--- config.mk ---
export PLATFORM = asap7
export DESIGN_NAME = uart_rx_peripheral
export DESIGN_NICKNAME = d
export VERILOG_FILES = /design/src/rtl/uart_rx_pkg.sv /design/src/rtl/uart_rx_sampler.sv /design/src/rtl/uart_rx_peripheral.sv
export SDC_FILE = /design/constraint.sdc
export NUM_CORES = 1
export LEC_CHECK = 0
export BUFFER_PORTS_ARGS = -buffer_cell BUFx2_ASAP7_75t_R
export CORE_UTILIZATION = 47
export CORNER = TC
export CTS_CLUSTER_SIZE = 16
export DETAILED_ROUTE_END_ITERATION = 7
export GPL_TIMING_DRIVEN = 0
export HOLD_SLACK_MARGIN = 2.0
export PLACE_DENSITY = 0.67
export SETUP_SLACK_MARGIN = 30.0
export SLEW_MARGIN = 20
export SYNTH_ARGS = -nofsm -noshare
export SYNTH_HDL_FRONTEND = slang
export SYNTH_SLANG_ARGS = --single-unit
--- constraint.sdc ---
# times in ps, capacitances in fF
create_clock -name i_uart_clk -period 430 [get_ports i_uart_clk]
set_input_delay 86 -clock i_uart_clk [delete_from_list [all_inputs] [get_ports i_uart_clk]]
set_output_delay 86 -clock i_uart_clk [all_outputs]
set_load 2 [all_outputs]
--- src/rtl/uart_rx_pkg.sv ---
// Shared types and constants for the UART receiver: FSM state encoding,
// oversampling geometry and the mid-bit sample positions.
package uart_rx_pkg;

    typedef enum logic [2:0] {
        UART_RX_IDLE   = 3'd0,
        UART_RX_START  = 3'd1,
        UART_RX_DATA   = 3'd2,
        UART_RX_PARITY = 3'd3,
        UART_RX_STOP   = 3'd4
    } uart_rx_state_e;

    localparam int UART_RX_OVERSAMPLE = 16;
    localparam int UART_RX_DATA_BITS  = 8;

    localparam logic [3:0] UART_RX_SAMPLE_A = 4'd7;
    localparam logic [3:0] UART_RX_SAMPLE_B = 4'd8;
    localparam logic [3:0] UART_RX_SAMPLE_C = 4'd9;

    function automatic logic uart_rx_majority3(input logic a, input logic b, input logic c);
        return (a & b) | (a & c) | (b & c);
    endfunction

endpackage

--- src/rtl/uart_rx_sampler.sv ---
// Line front end: 2-flop synchronizer, start-edge detect, prescaler, 16x tick
// index and 3-sample majority vote around mid-bit.
module uart_rx_sampler
    import uart_rx_pkg::*;
#(
    parameter int CLKS_PER_TICK = 27
) (
    input  logic clk,
    input  logic rst,
    input  logic rx_sdata,
    input  logic run,
    output logic start_edge,
    output logic bit_decide,
    output logic bit_value,
    output logic bit_end
);

    localparam int PW = $clog2(CLKS_PER_TICK);

    logic          sync1, sync2, sync_prev;
    logic [PW-1:0] presc;
    logic [3:0]    tick;
    logic          samp_a, samp_b;
    logic          wrap;

    always_ff @(posedge clk or posedge rst) begin
        if (rst) begin
            sync1     <= 1'b1;
            sync2     <= 1'b1;
            sync_prev <= 1'b1;
        end else begin
            sync1     <= rx_sdata;
            sync2     <= sync1;
            sync_prev <= sync2;
        end
    end

    assign start_edge = sync_prev & ~sync2;
    assign wrap       = run && (presc == PW'(CLKS_PER_TICK - 1));

    // Counters sit at zero whenever the FSM is idle, so START always begins at 0/0.
    always_ff @(posedge clk or posedge rst) begin
        if (rst) begin
            presc <= '0;
            tick  <= '0;
        end else if (!run) begin
            presc <= '0;
            tick  <= '0;
        end else if (wrap) begin
            presc <= '0;
            tick  <= tick + 4'd1;
        end else begin
            presc <= presc + PW'(1);
        end
    end

    always_ff @(posedge clk or posedge rst) begin
        if (rst) begin
            samp_a <= 1'b0;
            samp_b <= 1'b0;
        end else if (wrap) begin
            if (tick == UART_RX_SAMPLE_A) samp_a <= sync2;
            if (tick == UART_RX_SAMPLE_B) samp_b <= sync2;
        end
    end

    assign bit_decide = wrap && (tick == UART_RX_SAMPLE_C);
    assign bit_value  = uart_rx_majority3(samp_a, samp_b, sync2);
    assign bit_end    = wrap && (tick == 4'(UART_RX_OVERSAMPLE - 1));

endmodule

--- src/rtl/uart_rx_peripheral.sv ---
// UART receiver: frame FSM, shift register and one-deep holding register.
// Define UART_RX_PARITY_EN to compile in the parity bit and its check.
module uart_rx_peripheral
    import uart_rx_pkg::*;
#(
    parameter int CLKS_PER_TICK = 27
) (
    input  logic       i_uart_clk,
    input  logic       i_uart_rst,
    input  logic       i_uart_rx_sdata,
    input  logic       i_uart_parity_type,
    input  logic       i_uart_rx_ready,
    output logic [7:0] o_uart_rx_pdata,
    output logic       o_uart_rx_valid,
    output logic       o_uart_rx_frame_err,
    output logic       o_uart_rx_parity_err,
    output logic       o_uart_rx_overrun,
    output logic       o_uart_rx_busy
);

    localparam logic [2:0] ST_IDLE   = 3'(UART_RX_IDLE);
    localparam logic [2:0] ST_START  = 3'(UART_RX_START);
    localparam logic [2:0] ST_DATA   = 3'(UART_RX_DATA);
    localparam logic [2:0] ST_STOP   = 3'(UART_RX_STOP);
`ifdef UART_RX_PARITY_EN
    localparam logic [2:0] ST_PARITY = 3'(UART_RX_PARITY);
`endif

    logic [2:0] state;
    logic [2:0] bit_cnt;
    logic [7:0] shreg;
    logic       start_edge, bit_decide, bit_value, bit_end;
    logic       load_req, load_ok;

    uart_rx_sampler #(.CLKS_PER_TICK(CLKS_PER_TICK)) u_sampler (
        .clk        (i_uart_clk),
        .rst        (i_uart_rst),
        .rx_sdata   (i_uart_rx_sdata),
        .run        (state != ST_IDLE),
        .start_edge (start_edge),
        .bit_decide (bit_decide),
        .bit_value  (bit_value),
        .bit_end    (bit_end)
    );

    always_ff @(posedge i_uart_clk or posedge i_uart_rst) begin
        if (i_uart_rst) begin
            state   <= ST_IDLE;
            bit_cnt <= '0;
            shreg   <= '0;
        end else begin
            case (state)
                ST_IDLE: begin
                    if (start_edge) begin
                        state   <= ST_START;
                        bit_cnt <= '0;
                    end
                end
                ST_START: begin
                    if (bit_decide && bit_value) state <= ST_IDLE;
                    else if (bit_end)            state <= ST_DATA;
                end
                ST_DATA: begin
                    if (bit_decide) shreg <= {bit_value, shreg[7:1]};
                    if (bit_end) begin
                        bit_cnt <= bit_cnt + 3'd1;
                        if (bit_cnt == 3'(UART_RX_DATA_BITS - 1)) begin
`ifdef UART_RX_PARITY_EN
                            state <= ST_PARITY;
`else
                            state <= ST_STOP;
`endif
                        end
                    end
                end
`ifdef UART_RX_PARITY_EN
                ST_PARITY: begin
                    if (bit_end) state <= ST_STOP;
                end
`endif
                // Leave mid-stop-bit so a back-to-back start edge is not missed.
                ST_STOP: begin
                    if (bit_decide) state <= ST_IDLE;
                end
                default: state <= ST_IDLE;
            endcase
        end
    end

    assign load_req = (state == ST_STOP) && bit_decide;
    assign load_ok  = load_req && (!o_uart_rx_valid || i_uart_rx_ready);

    always_ff @(posedge i_uart_clk or posedge i_uart_rst) begin
        if (i_uart_rst) begin
            o_uart_rx_pdata     <= '0;
            o_uart_rx_frame_err <= 1'b0;
            o_uart_rx_valid     <= 1'b0;
        end else if (load_ok) begin
            o_uart_rx_pdata     <= shreg;
            o_uart_rx_frame_err <= !bit_value;
            o_uart_rx_valid     <= 1'b1;
        end else if (o_uart_rx_valid && i_uart_rx_ready) begin
            o_uart_rx_valid     <= 1'b0;
        end
    end

`ifdef UART_RX_PARITY_EN
    logic par_err_q, hold_par_err;

    // Even type: parity bit equals XOR of data; odd type inverts it.
    always_ff @(posedge i_uart_clk or posedge i_uart_rst) begin
        if (i_uart_rst) begin
            par_err_q <= 1'b0;
        end else if (state == ST_IDLE && start_edge) begin
            par_err_q <= 1'b0;
        end else if (state == ST_PARITY && bit_decide) begin
            par_err_q <= bit_value != (^shreg ^ i_uart_parity_type);
        end
    end

    always_ff @(posedge i_uart_clk or posedge i_uart_rst) begin
        if (i_uart_rst)   hold_par_err <= 1'b0;
        else if (load_ok) hold_par_err <= par_err_q;
    end

    assign o_uart_rx_parity_err = hold_par_err;
`else
    logic unused_parity_type;
    assign unused_parity_type   = i_uart_parity_type;
    assign o_uart_rx_parity_err = 1'b0;
`endif

    assign o_uart_rx_overrun = load_req && o_uart_rx_valid && !i_uart_rx_ready;
    assign o_uart_rx_busy    = state != ST_IDLE;

endmodule

==> results of run 1 <==
-- sequential cells by signal (all words and copies together), names as in the netlist --
signal               cells
shreg                    8
u_sampler.tick           4
bit_cnt                  3
o_uart_rx_frame_err      1
u_sampler.presc          5
u_sampler.samp_b         1
o_uart_rx_pdata          8
u_sampler.sync1          1
u_sampler.sync_prev      1
u_sampler.sync2          1
state                    3
o_uart_rx_valid          1
u_sampler.samp_a         1
-- cells in the final DEF, fill, tap and decap left out, types with 2 or more instances in the layout --
master | synthesis | final
DFFASRHQNx1 | 38 | 38
TIEHIx1 | 1 | 38
BUFx2 | 3 | 22
INVx1 | 23 | 22
AND2x2 | 19 | 19
AOI21x1 | 18 | 18
AND3x1 | 10 | 10
BUFx3 | 0 | 10
NAND2x1 | 9 | 9
OR3x1 | 8 | 7
OR2x2 | 5 | 5
NOR2x1 | 5 | 5
AND4x1 | 4 | 4
OR4x1 | 3 | 3
BUFx6f | 3 | 3
OAI21x1 | 3 | 3
OA211x2 | 3 | 3
OR5x1 | 2 | 2
NOR2x2 | 2 | 2
OA21x2 | 2 | 2
AO31x2 | 2 | 2
OR4x2 | 2 | 2
XOR2x2 | 2 | 2
-- stage by stage --
stage / cell area [sq um] / utilization / hold WS, ps / cells / total power [mW]
final: 34.3 / 0.592 / 28.2 / 305 / 0.218
after global routing: 34.3 / 0.592 / 20.9 / 305 / 0.226
after CTS: 34.1 / 0.589 / 26.1 / 303 / 0.215
after detailed placement: 32.7 / 0.564 / 47.8 / 288 / 0.148
after global placement: 32.3 / 0.558 / 47.0 / 287 / 0.147
after floorplan: 29.6 / - / 46.6 / 216 / 0.142
-- worst reg2reg max path, stage delays in order, from the launching register on --
cell and delay [ps]:
DFFASRHQNx1 66, BUFx6f 22, AO31x2 24, OR5x1 52, BUFx3 25, OR4x2 59, AND2x2 30, AOI21x1 12
-- how the worst min path moves through the flow --
stage | from | endpoint | slack [ps] | cells past startpoint
6_report | i_uart_rx_sdata | u_sampler.sync1 | 28 | 1
5_1_grt | i_uart_rx_sdata | u_sampler.sync1 | 21 | 1
4_1_cts | i_uart_rx_sdata | u_sampler.sync1 | 26 | 1
3_5_place_dp | u_sampler.sync1 | u_sampler.sync2 | 48 | 1
3_3_place_gp | u_sampler.sync1 | u_sampler.sync2 | 47 | 1
2_1_floorplan | u_sampler.sync1 | u_sampler.sync2 | 47 | 1
-- routing by layer --
metal | GRT usage | routed length [um]
M7 | 0 | 0
M5 | 0.0176 | 9
M3 | 0.105 | 205
M6 | 0 | 0
M2 | 0.141 | 181
M4 | 0.0198 | 23
-- what timing repair did --
| item | 4_1_cts | 5_1_grt |
|---|---|---|
| setup buffers | 7 | 2 |
| endpoints found under the setup margin | 1 | 1 |
| pin swaps | 2 | 0 |
| gates resized for setup | 2 | 0 |
-- synth_stat cells (3+ instances only) --
library cell | instances | area share
OR2x2 | 5 | 0.016
BUFx6f | 3 | 0.016
AND4x1 | 4 | 0.015
OAI21x1 | 3 | 0.013
OA211x2 | 3 | 0.013
AND3x1 | 10 | 0.031
OR4x1 | 3 | 0.011
BUFx2 | 3 | 0.0078
AOI21x1 | 18 | 0.075
DFFASRHQNx1 | 38 | 0.51
OR3x1 | 8 | 0.025
NAND2x1 | 9 | 0.028
NOR2x1 | 5 | 0.016
AND2x2 | 19 | 0.059
INVx1 | 23 | 0.036
-- cell families after synthesis --
group                      after synthesis
xor gates and xnor gates                 3
adders and majority gates                1
and+or+nand+nor                         71
other                                    2
DFF                                     38
AOI/OAI and AO/OA                       35
buffers and inverters                   29
-- final cells by class --
class                      instances  area (sq um)
fill                             340          23.6
sequential                        38          14.4
multi-input combinational        110          11.9
timing repair buffer              25          2.22
tie                               39          1.71
tap                               56          1.63
inverter                          23          1.02
clock buffer                       7         0.744
buffer                             6         0.656
clock inverter                     1        0.0875
-- power groups by stage --
| stage | clock network, mW | logic, mW | registers, mW |
|---|---|---|---|
| 4_1_cts | 0.0662 | 0.0502 | 0.0982 |
| 3_3_place_gp | 0 | 0.0439 | 0.103 |
| 6_report | 0.0652 | 0.0554 | 0.0974 |
| 5_1_grt | 0.0693 | 0.0581 | 0.0983 |
| 3_5_place_dp | 0 | 0.0456 | 0.103 |
| 2_1_floorplan | 0 | 0.0407 | 0.101 |
==> impl_metrics.csv, run 1 <==
group,metric,value,unit
drt,drtAntennaViolNets,0,
timing,timing.fmax,2510,MHz
synthesis,synthAdderAreaFrac,0.00469,
hold_path,hp-class,"input pin to flip-flop",
clocking,htree_levels,2,
grt,grt_max_degree,26,
setup_path,critPathKind,"flip-flop to primary output",
placement,gp_congestion,0.506,
setup_path,worst_path_max_delay_cell,"DFFASRHQNx1",
setup_path,rr_worst_depth,7,
setup_path,cpPeakStageDelay,66,ps
placement,pre_cts_slack,68.7,ps
power,switching_share,0.324,
drt,avgRoutedWirePerCell,1.38,um
grt,grt_pass1_vias,1575,
setup_path,crit_family,"simple AND/OR/NAND/NOR gates",
power,p_leak,27.7,nW
die,die_h,9.72,um
job,maxCapViolations,0,
setup_path,r2r_setup_slack,121,ps
timing,fin_crit,399,ps
synthesis,yosysSeqAreaShare,0.515,
setup_path,cp_cell_sequence,"BUFx6f -> AO31x2 -> OR5x1 -> OR3x2 -> OR3x1 -> INVx1 -> BUFx3",
grt,grt_pass1_wl,710,um
clocking,cts_buffer_depth,2,
synthesis,postSynthAreaPerCell,0.156,sq um
drt,wl,420,um
synthesis,synthSimpleGateAreaFrac,0.238,
timing,fin_ws,30.8,ps
drt,drc,0,
synthesis,synth_area,28.0,sq um
placement,port_buffers,15,
timing,tns,0,ps
setup_path,startpoint_type,"flip-flop",
setup_path,critPathCapture,"o_uart_rx_overrun",
die,ios,18,
power,p_clk_frac,0.299,
clocking,cts_tree,"done",
setup_path,rr_endpoint,"o_uart_rx_pdata[3]",
timing,slew-limit-headroom,0.782,
power,power_density,6350,mW/mm^2
setup_path,cp.depth,7,
timing,rsz0062_at_grt,"true",
setup_path,crit_path_end_kind,"primary output",
die,dieArea,94.4,sq um
timing,worstMarginPinSlew,69.7,ps
setup_path,crit_required,344,ps
setup_path,cp.arrival,313,ps
setup_path,crit_fanout,4,
power,p_sw,0.0706,mW
setup_path,crit_start,"state[2]",
setup_path,r2r-start,"state[2]",
power,intPower,0.147,mW
power,p_seq_frac,0.447,
timing,finalSetupViolCount,0,
clocking,cts_root_buf,"BUFx2",
synthesis,synthCells,179,
final_layout,final_layout_size_suffix_gt1_frac,0.337,
timing,clock_skew,4.58,ps
synthesis,ys_ff_latch,38,
timing,finalHoldViolCount,0,
synthesis,synthArstFlopShare,1.00,
final_layout,area_growth,22.6,%
die,rows,28,
synthesis,ys_types,34,
drt,firstDrtPassIters,4,
timing,fin_crit_sh,0.928,
placement,dp_hpwl,308,um
drt,via_count,1713,
clocking,cts_buffers,5,
die,die_w,9.72,um
synthesis,synthXorXnorAreaFrac,0.0172,
grt,overflow,0,
die,core-area,58.0,sq um
power,worst_ir_drop_vdd,1600,uV
synthesis,synth_compound_area_frac,0.164,
synthesis,synth_warnings,1,
status,status,"finished clean",
clocking,cts.sinks,38,
clocking,clk_pin_slew,35,ps
grt,grt_use_total,0.0574,
final_layout,fin_nets,253,
clocking,cts_hold_buf,0,
drt,drt-vias-per-instance,5.62,
clocking,insertion_delay,52,ps
final_layout,diodes,0,
die,initial_core_util,0.483,
synthesis,synth_ff_type,"DFFASRHQNx1",
setup_path,path_buf_inv,3,
drt,dr.first_iter.drc_count,14,
synthesis,synth_comb_area_leader,"simple AND/OR/NAND/NOR gates",
timing,drv_slew,0,
power,combPwrFrac,0.254,
Note: power is estimated with default switching activity, not from simulation.
==> inputs of run 2 (changes only) <==
--- a/config.mk
+++ b/config.mk
@@ -5,6 +5,7 @@
 export SDC_FILE = /design/constraint.sdc
 export NUM_CORES = 1
 export LEC_CHECK = 0
+export ABC_CLOCK_PERIOD_IN_PS = 430
 export BUFFER_PORTS_ARGS = -buffer_cell BUFx2_ASAP7_75t_R
 export CORE_UTILIZATION = 47
 export CORNER = TC
@@ -12,7 +13,7 @@
 export DETAILED_ROUTE_END_ITERATION = 7
 export GPL_TIMING_DRIVEN = 0
 export HOLD_SLACK_MARGIN = 2.0
-export PLACE_DENSITY = 0.67
+export PLACE_DENSITY = 0.69
 export SETUP_SLACK_MARGIN = 30.0
 export SLEW_MARGIN = 20
 export SYNTH_ARGS = -nofsm -noshare
==> run 2 against run 1 <==
Compared with the run above:
- final cell count shrank 0.33%
- via count grew 2.5%
- non-clock buffer count shrank 1
- clock skew grew 0.40 ps
==> impl_metrics.csv, run 2 (synthesis gave the netlist of run 1 again) <==
group,metric,value,unit
setup_path,startpoint_type,"flip-flop",
final_layout,diodes,0,
power,worst_ir_drop_vdd,1610,uV
final_layout,stdcell_area,33.9,sq um
timing,drv_slew,0,
status,status,"finished clean",
placement,dp_cells,288,
setup_path,crit_path_end_kind,"primary output",
timing,tns,0,ps
hold_path,whs_endpoint,"u_sampler.sync1",
final_layout,fin_nets,252,
timing,whs,28.7,ps
timing,finalSetupViolCount,0,
timing,timing.fmax,2510,MHz
grt,grt_max_degree,21,
grt,grt_use_total,0.0573,
clocking,cts_buffers,5,
clocking,insertion_delay,53,ps
die,ios,18,
final_layout,final_cell_mix,"DFFASRHQNx1 (38), TIEHIx1 (38), BUFx2 (24)",
power,power,0.201,mW
clocking,cts_hold_buf,0,
placement,place_area,32.6,sq um
timing,worstMarginPinSlew,88.5,ps
setup_path,rr_worst_depth,7,
drt,drtAntennaViolNets,0,
timing,fin_crit,398,ps
die,rows,28,
setup_path,r2r-start,"u_sampler.tick[3]",
clocking,cts_root_buf,"BUFx2",
grt,grt_pass1_vias,1567,
drt,drc,0,
timing,fin_crit_sh,0.925,
final_layout,layoutNonFillerInstCount,304,
timing,fin_ws,32.2,ps
drt,wl,423,um
placement,pre_cts_slack,67.8,ps
placement,port_buffers,15,
grt,grt_pass1_wl,709,um
drt,avgRoutedWirePerCell,1.39,um
job,maxCapViolations,0,
setup_path,rr_endpoint,"o_uart_rx_pdata[3]",
die,dieArea,94.4,sq um
drt,dr.first_iter.drc_count,30,
grt,overflow,0,
setup_path,cp.arrival,312,ps
die,core-area,58.0,sq um
clocking,cts.sinks,38,
setup_path,r2r_setup_slack,124,ps
placement,gp_congestion,0.489,
clocking,cts_tree,"done",
final_layout,finish.utilization,0.585,
clocking,clk_pin_slew,33,ps
hold_path,min-delay-start,"i_uart_rx_sdata",
final_layout,final_layout_size_suffix_gt1_frac,0.335,
timing,rsz0062_at_grt,"true",
power,p_leak,27.0,nW
drt,drt-vias-per-instance,5.77,
die,initial_core_util,0.483,
power,power_density,5920,mW/mm^2
die,die_h,9.72,um
placement,dp_hpwl,310,um
timing,slew-limit-headroom,0.723,
setup_path,crit_fanout,4,
clocking,htree_levels,2,
setup_path,crit_required,344,ps
hold_path,hold_path_depth,1,
drt,firstDrtPassIters,4,
die,die_w,9.72,um
final_layout,largestRegisters,"o_uart_rx_pdata (8), shreg (8), u_sampler.presc (5)",
timing,finalHoldViolCount,0,
final_layout,area_growth,21.2,%
hold_path,hp-class,"input pin to flip-flop",
timing,clock_skew,4.99,ps
setup_path,critPathKind,"flip-flop to primary output",
clocking,cts_buffer_depth,2,
drt,via_count,1755,
run 2: cell types whose count changed in the layout (fill, tap and decap cells not counted), sizes merged:
cell and change:
BUF -1
run 2: worst max path at each step:
stage	from	end	slack, ps	cells after the start
3_5_place_dp	u_sampler.tick[3]	o_uart_rx_overrun	68	7
6_report	u_sampler.tick[3]	o_uart_rx_overrun	32	7
2_1_floorplan	state[2]	o_uart_rx_overrun	93	6
3_3_place_gp	state[2]	o_uart_rx_overrun	69	7
5_1_grt	u_sampler.tick[3]	o_uart_rx_overrun	22	7
4_1_cts	u_sampler.tick[3]	o_uart_rx_overrun	19	7
run 2: layout make-up:
type / instances / area [sq um]
fillers: 325 / 24.0
clock buffers: 7 / 0.510
tie cells: 39 / 1.71
flip-flops and latches: 38 / 14.4
well taps: 56 / 1.63
repair buffers: 24 / 2.07
multi-input cells: 110 / 11.9
inverters: 23 / 1.02
plain buffers: 6 / 0.656
clock inverters: 1 / 0.0729
run 2: power by group:
group	internal [mW]	total [mW]	switching, mW
sequential	0.0870	0.0968	0.00981
clock	0.0173	0.0503	0.0330
combinational	0.0282	0.0538	0.0256
total	0.133	0.201	0.0684
run 2: critical path: stages, from the launching register on:
cell and delay [ps]:
DFFASRHQNx1 66, BUFx6f 22, AO31x2 23, OR5x1 51
OR3x2 39, OR3x1 30, INVx1 9, BUFx3 18
run 2: routing by layer:
layer | GRT usage | wire [um]
M2 | 0.136 | 181
M3 | 0.106 | 206
M4 | 0.0198 | 23
M5 | 0.0202 | 12
M6 | 0 | 0
M7 | 0 | 0
run 2: what timing repair did:
item                       CTS  global route
cloned                       0             0
pin swaps                    3             1
setup buffers                7             1
resized for setup            1             1
setup endpoints to repair    1             1
==> inputs of run 3 (changes only) <==
--- a/config.mk
+++ b/config.mk
@@ -13,6 +13,7 @@
 export DETAILED_ROUTE_END_ITERATION = 7
 export GPL_TIMING_DRIVEN = 0
 export HOLD_SLACK_MARGIN = 2.0
+export MAX_ROUTING_LAYER = M5
 export PLACE_DENSITY = 0.69
 export SETUP_SLACK_MARGIN = 30.0
 export SLEW_MARGIN = 20
==> run 3 against run 2 <==
Compared with the run above:
- clock power barely moved
- clock skew barely moved
- count of clock-buffer cells in the layout did not move
- wire length did not move
- global-route usage rose by 1.7 points
- register-to-register slack barely moved
- final area did not move
- first-iteration DRC count fell by 6.7%
- maximum frequency fell by 0.18%
- core utilization did not move
- flip-flop and latch count did not move
- die area did not move
- highest routed layer unchanged
==> impl_metrics.csv, run 3 (synthesis gave the netlist of run 1 again) <==
group,metric,value,unit
clocking,insertion_delay,53,ps
drt,via_count,1751,
timing,fin_crit_sh,0.927,
placement,port_buffers,15,
timing,tns,0,ps
setup_path,crit_start,"u_sampler.tick[3]",
grt,grt_use_total,0.0746,
timing,clock_skew,4.96,ps
drt,firstDrtPassIters,2,
grt,grt_pass1_wl,709,um
final_layout,regArea,14.4,sq um
timing,fin_crit,399,ps
timing,rsz0062_at_grt,"true",
setup_path,crit_required,344,ps
timing,worstMarginPinSlew,88.2,ps
power,worst_ir_drop_vdd,1610,uV
final_layout,nFillCells,325,
setup_path,path_buf_inv,3,
final_layout,fin_nets,252,
die,dieArea,94.4,sq um
final_layout,final_layout_size_suffix_gt1_frac,0.335,
clocking,cts_buffer_depth,2,
hold_path,min-delay-start,"i_uart_rx_sdata",
drt,drtAntennaViolNets,0,
drt,drt-vias-per-instance,5.76,
final_layout,final_cell_mix,"DFFASRHQNx1 (38), TIEHIx1 (38), BUFx2 (24)",
setup_path,worst_path_max_delay_cell,"DFFASRHQNx1",
timing,slew-limit-headroom,0.724,
power,power_density,5920,mW/mm^2
die,die_w,9.72,um
drt,wl,423,um
drt,drc,0,
hold_path,hp-class,"input pin to flip-flop",
drt,dr.first_iter.drc_count,28,
clocking,cts_root_buf,"BUFx2",
grt,grt_max_degree,21,
clocking,cts_buffers,5,
placement,gp_congestion,0.514,
die,initial_core_util,0.483,
die,core-area,58.0,sq um
status,status,"finished clean",
clocking,cts_tree,"done",
die,ios,18,
setup_path,crit_fanout,4,
final_layout,area_growth,21.2,%
job,maxCapViolations,0,
placement,pre_cts_slack,67.8,ps
clocking,cts.sinks,38,
setup_path,cp_cell_sequence,"BUFx6f -> AO31x2 -> OR5x1 -> OR3x2 -> OR3x1 -> INVx1 -> BUFx3",
setup_path,r2r-start,"u_sampler.tick[3]",
setup_path,cpPeakStageDelay,66,ps
setup_path,critPathKind,"flip-flop to primary output",
timing,timing.fmax,2510,MHz
setup_path,startpoint_type,"flip-flop",
die,rows,28,
clocking,htree_levels,2,
final_layout,multi_input_area,11.9,sq um
placement,dp_hpwl,310,um
setup_path,crit_path_end_kind,"primary output",
timing,finalHoldViolCount,0,
drt,avgRoutedWirePerCell,1.39,um
timing,drv_slew,0,
timing,finalSetupViolCount,0,
die,die_h,9.72,um
power,p_leak,27.0,nW
timing,fin_ws,31.5,ps
grt,grt_pass1_vias,1561,
grt,overflow,0,
clocking,clk_pin_slew,33,ps
final_layout,largestRegisters,"o_uart_rx_pdata (8), shreg (8), u_sampler.presc (5)",
drt,m2_length,181,um
setup_path,crit_family,"simple AND/OR/NAND/NOR gates",
drt,routed-wl-m4,22,um
setup_path,cp.arrival,313,ps
drt,m3_length,207,um
final_layout,diodes,0,
run 3: through the flow:
step                      cells  utilization  hold slack, ps  cell area [sq um]  total power, mW
after floorplan             216            -            46.6               29.6            0.142
after global placement      287        0.558            47.1               32.3            0.147
after detailed placement    288        0.563            47.6               32.6            0.148
after CTS                   303        0.584            26.9               33.8            0.202
after global routing        304        0.585            23.5               33.9            0.208
final                       304        0.585            28.5               33.9            0.201
run 3: worst register-to-register path, stage delays in order, from the launching register on:
cell and delay [ps]:
DFFASRHQNx1 66, BUFx6f 23, AO31x2 23, OR5x1 52, BUFx3 24, OR4x2 59
AND2x2 30, AOI21x1 12
run 3: per-layer routing:
| layer | vias up | part of all wire | track usage |
|---|---|---|---|
| M6 | 0 | 0 | - |
| M2 | 985 | 0.43 | 0.137 |
| M3 | 58 | 0.49 | 0.106 |
| M5 | 0 | 0.026 | 0.0198 |
| M4 | 14 | 0.052 | 0.0190 |
| M1 | 694 | - | - |
| M7 | - | 0 | - |
run 3: repair_timing:
| action | CTS | global route |
|---|---|---|
| endpoints found under the setup margin | 1 | 1 |
| pin swaps | 3 | 1 |
| setup buffers | 7 | 1 |
| hold buffers | 0 | 0 |
| hold endpoints to repair | 0 | 0 |
| gates resized for setup | 1 | 1 |
run 3: power breakdown:
part	leakage, nW	internal, mW	switching (mW)	total (mW)
registers	6.22	0.0870	0.00982	0.0968
logic	20.3	0.0282	0.0257	0.0539
clock network	0.554	0.0173	0.0330	0.0503
total	27.0	0.133	0.0685	0.201
run 3: final timing paths:
path / endpoint / slack [ps] / cells past startpoint
max: o_uart_rx_overrun / 31 / 7
min reg2reg: u_sampler.sync2 / 46 / 1
min: u_sampler.sync1 / 29 / 1
max in group asynchronous: u_sampler.sync_prev / 303 / 3
max reg2reg: o_uart_rx_pdata[3] / 123 / 7
min in group asynchronous: o_uart_rx_pdata[4] / 44 / 2
run 3: final cells by class:
class	instances	area share
timing repair buffer	24	0.0610
clock inverter	1	0.00215
clock buffer	7	0.0150
buffer	6	0.0193
inverter	23	0.0301
tie	39	0.0503
sequential	38	0.425
multi-input combinational	110	0.349
tap	56	0.0481
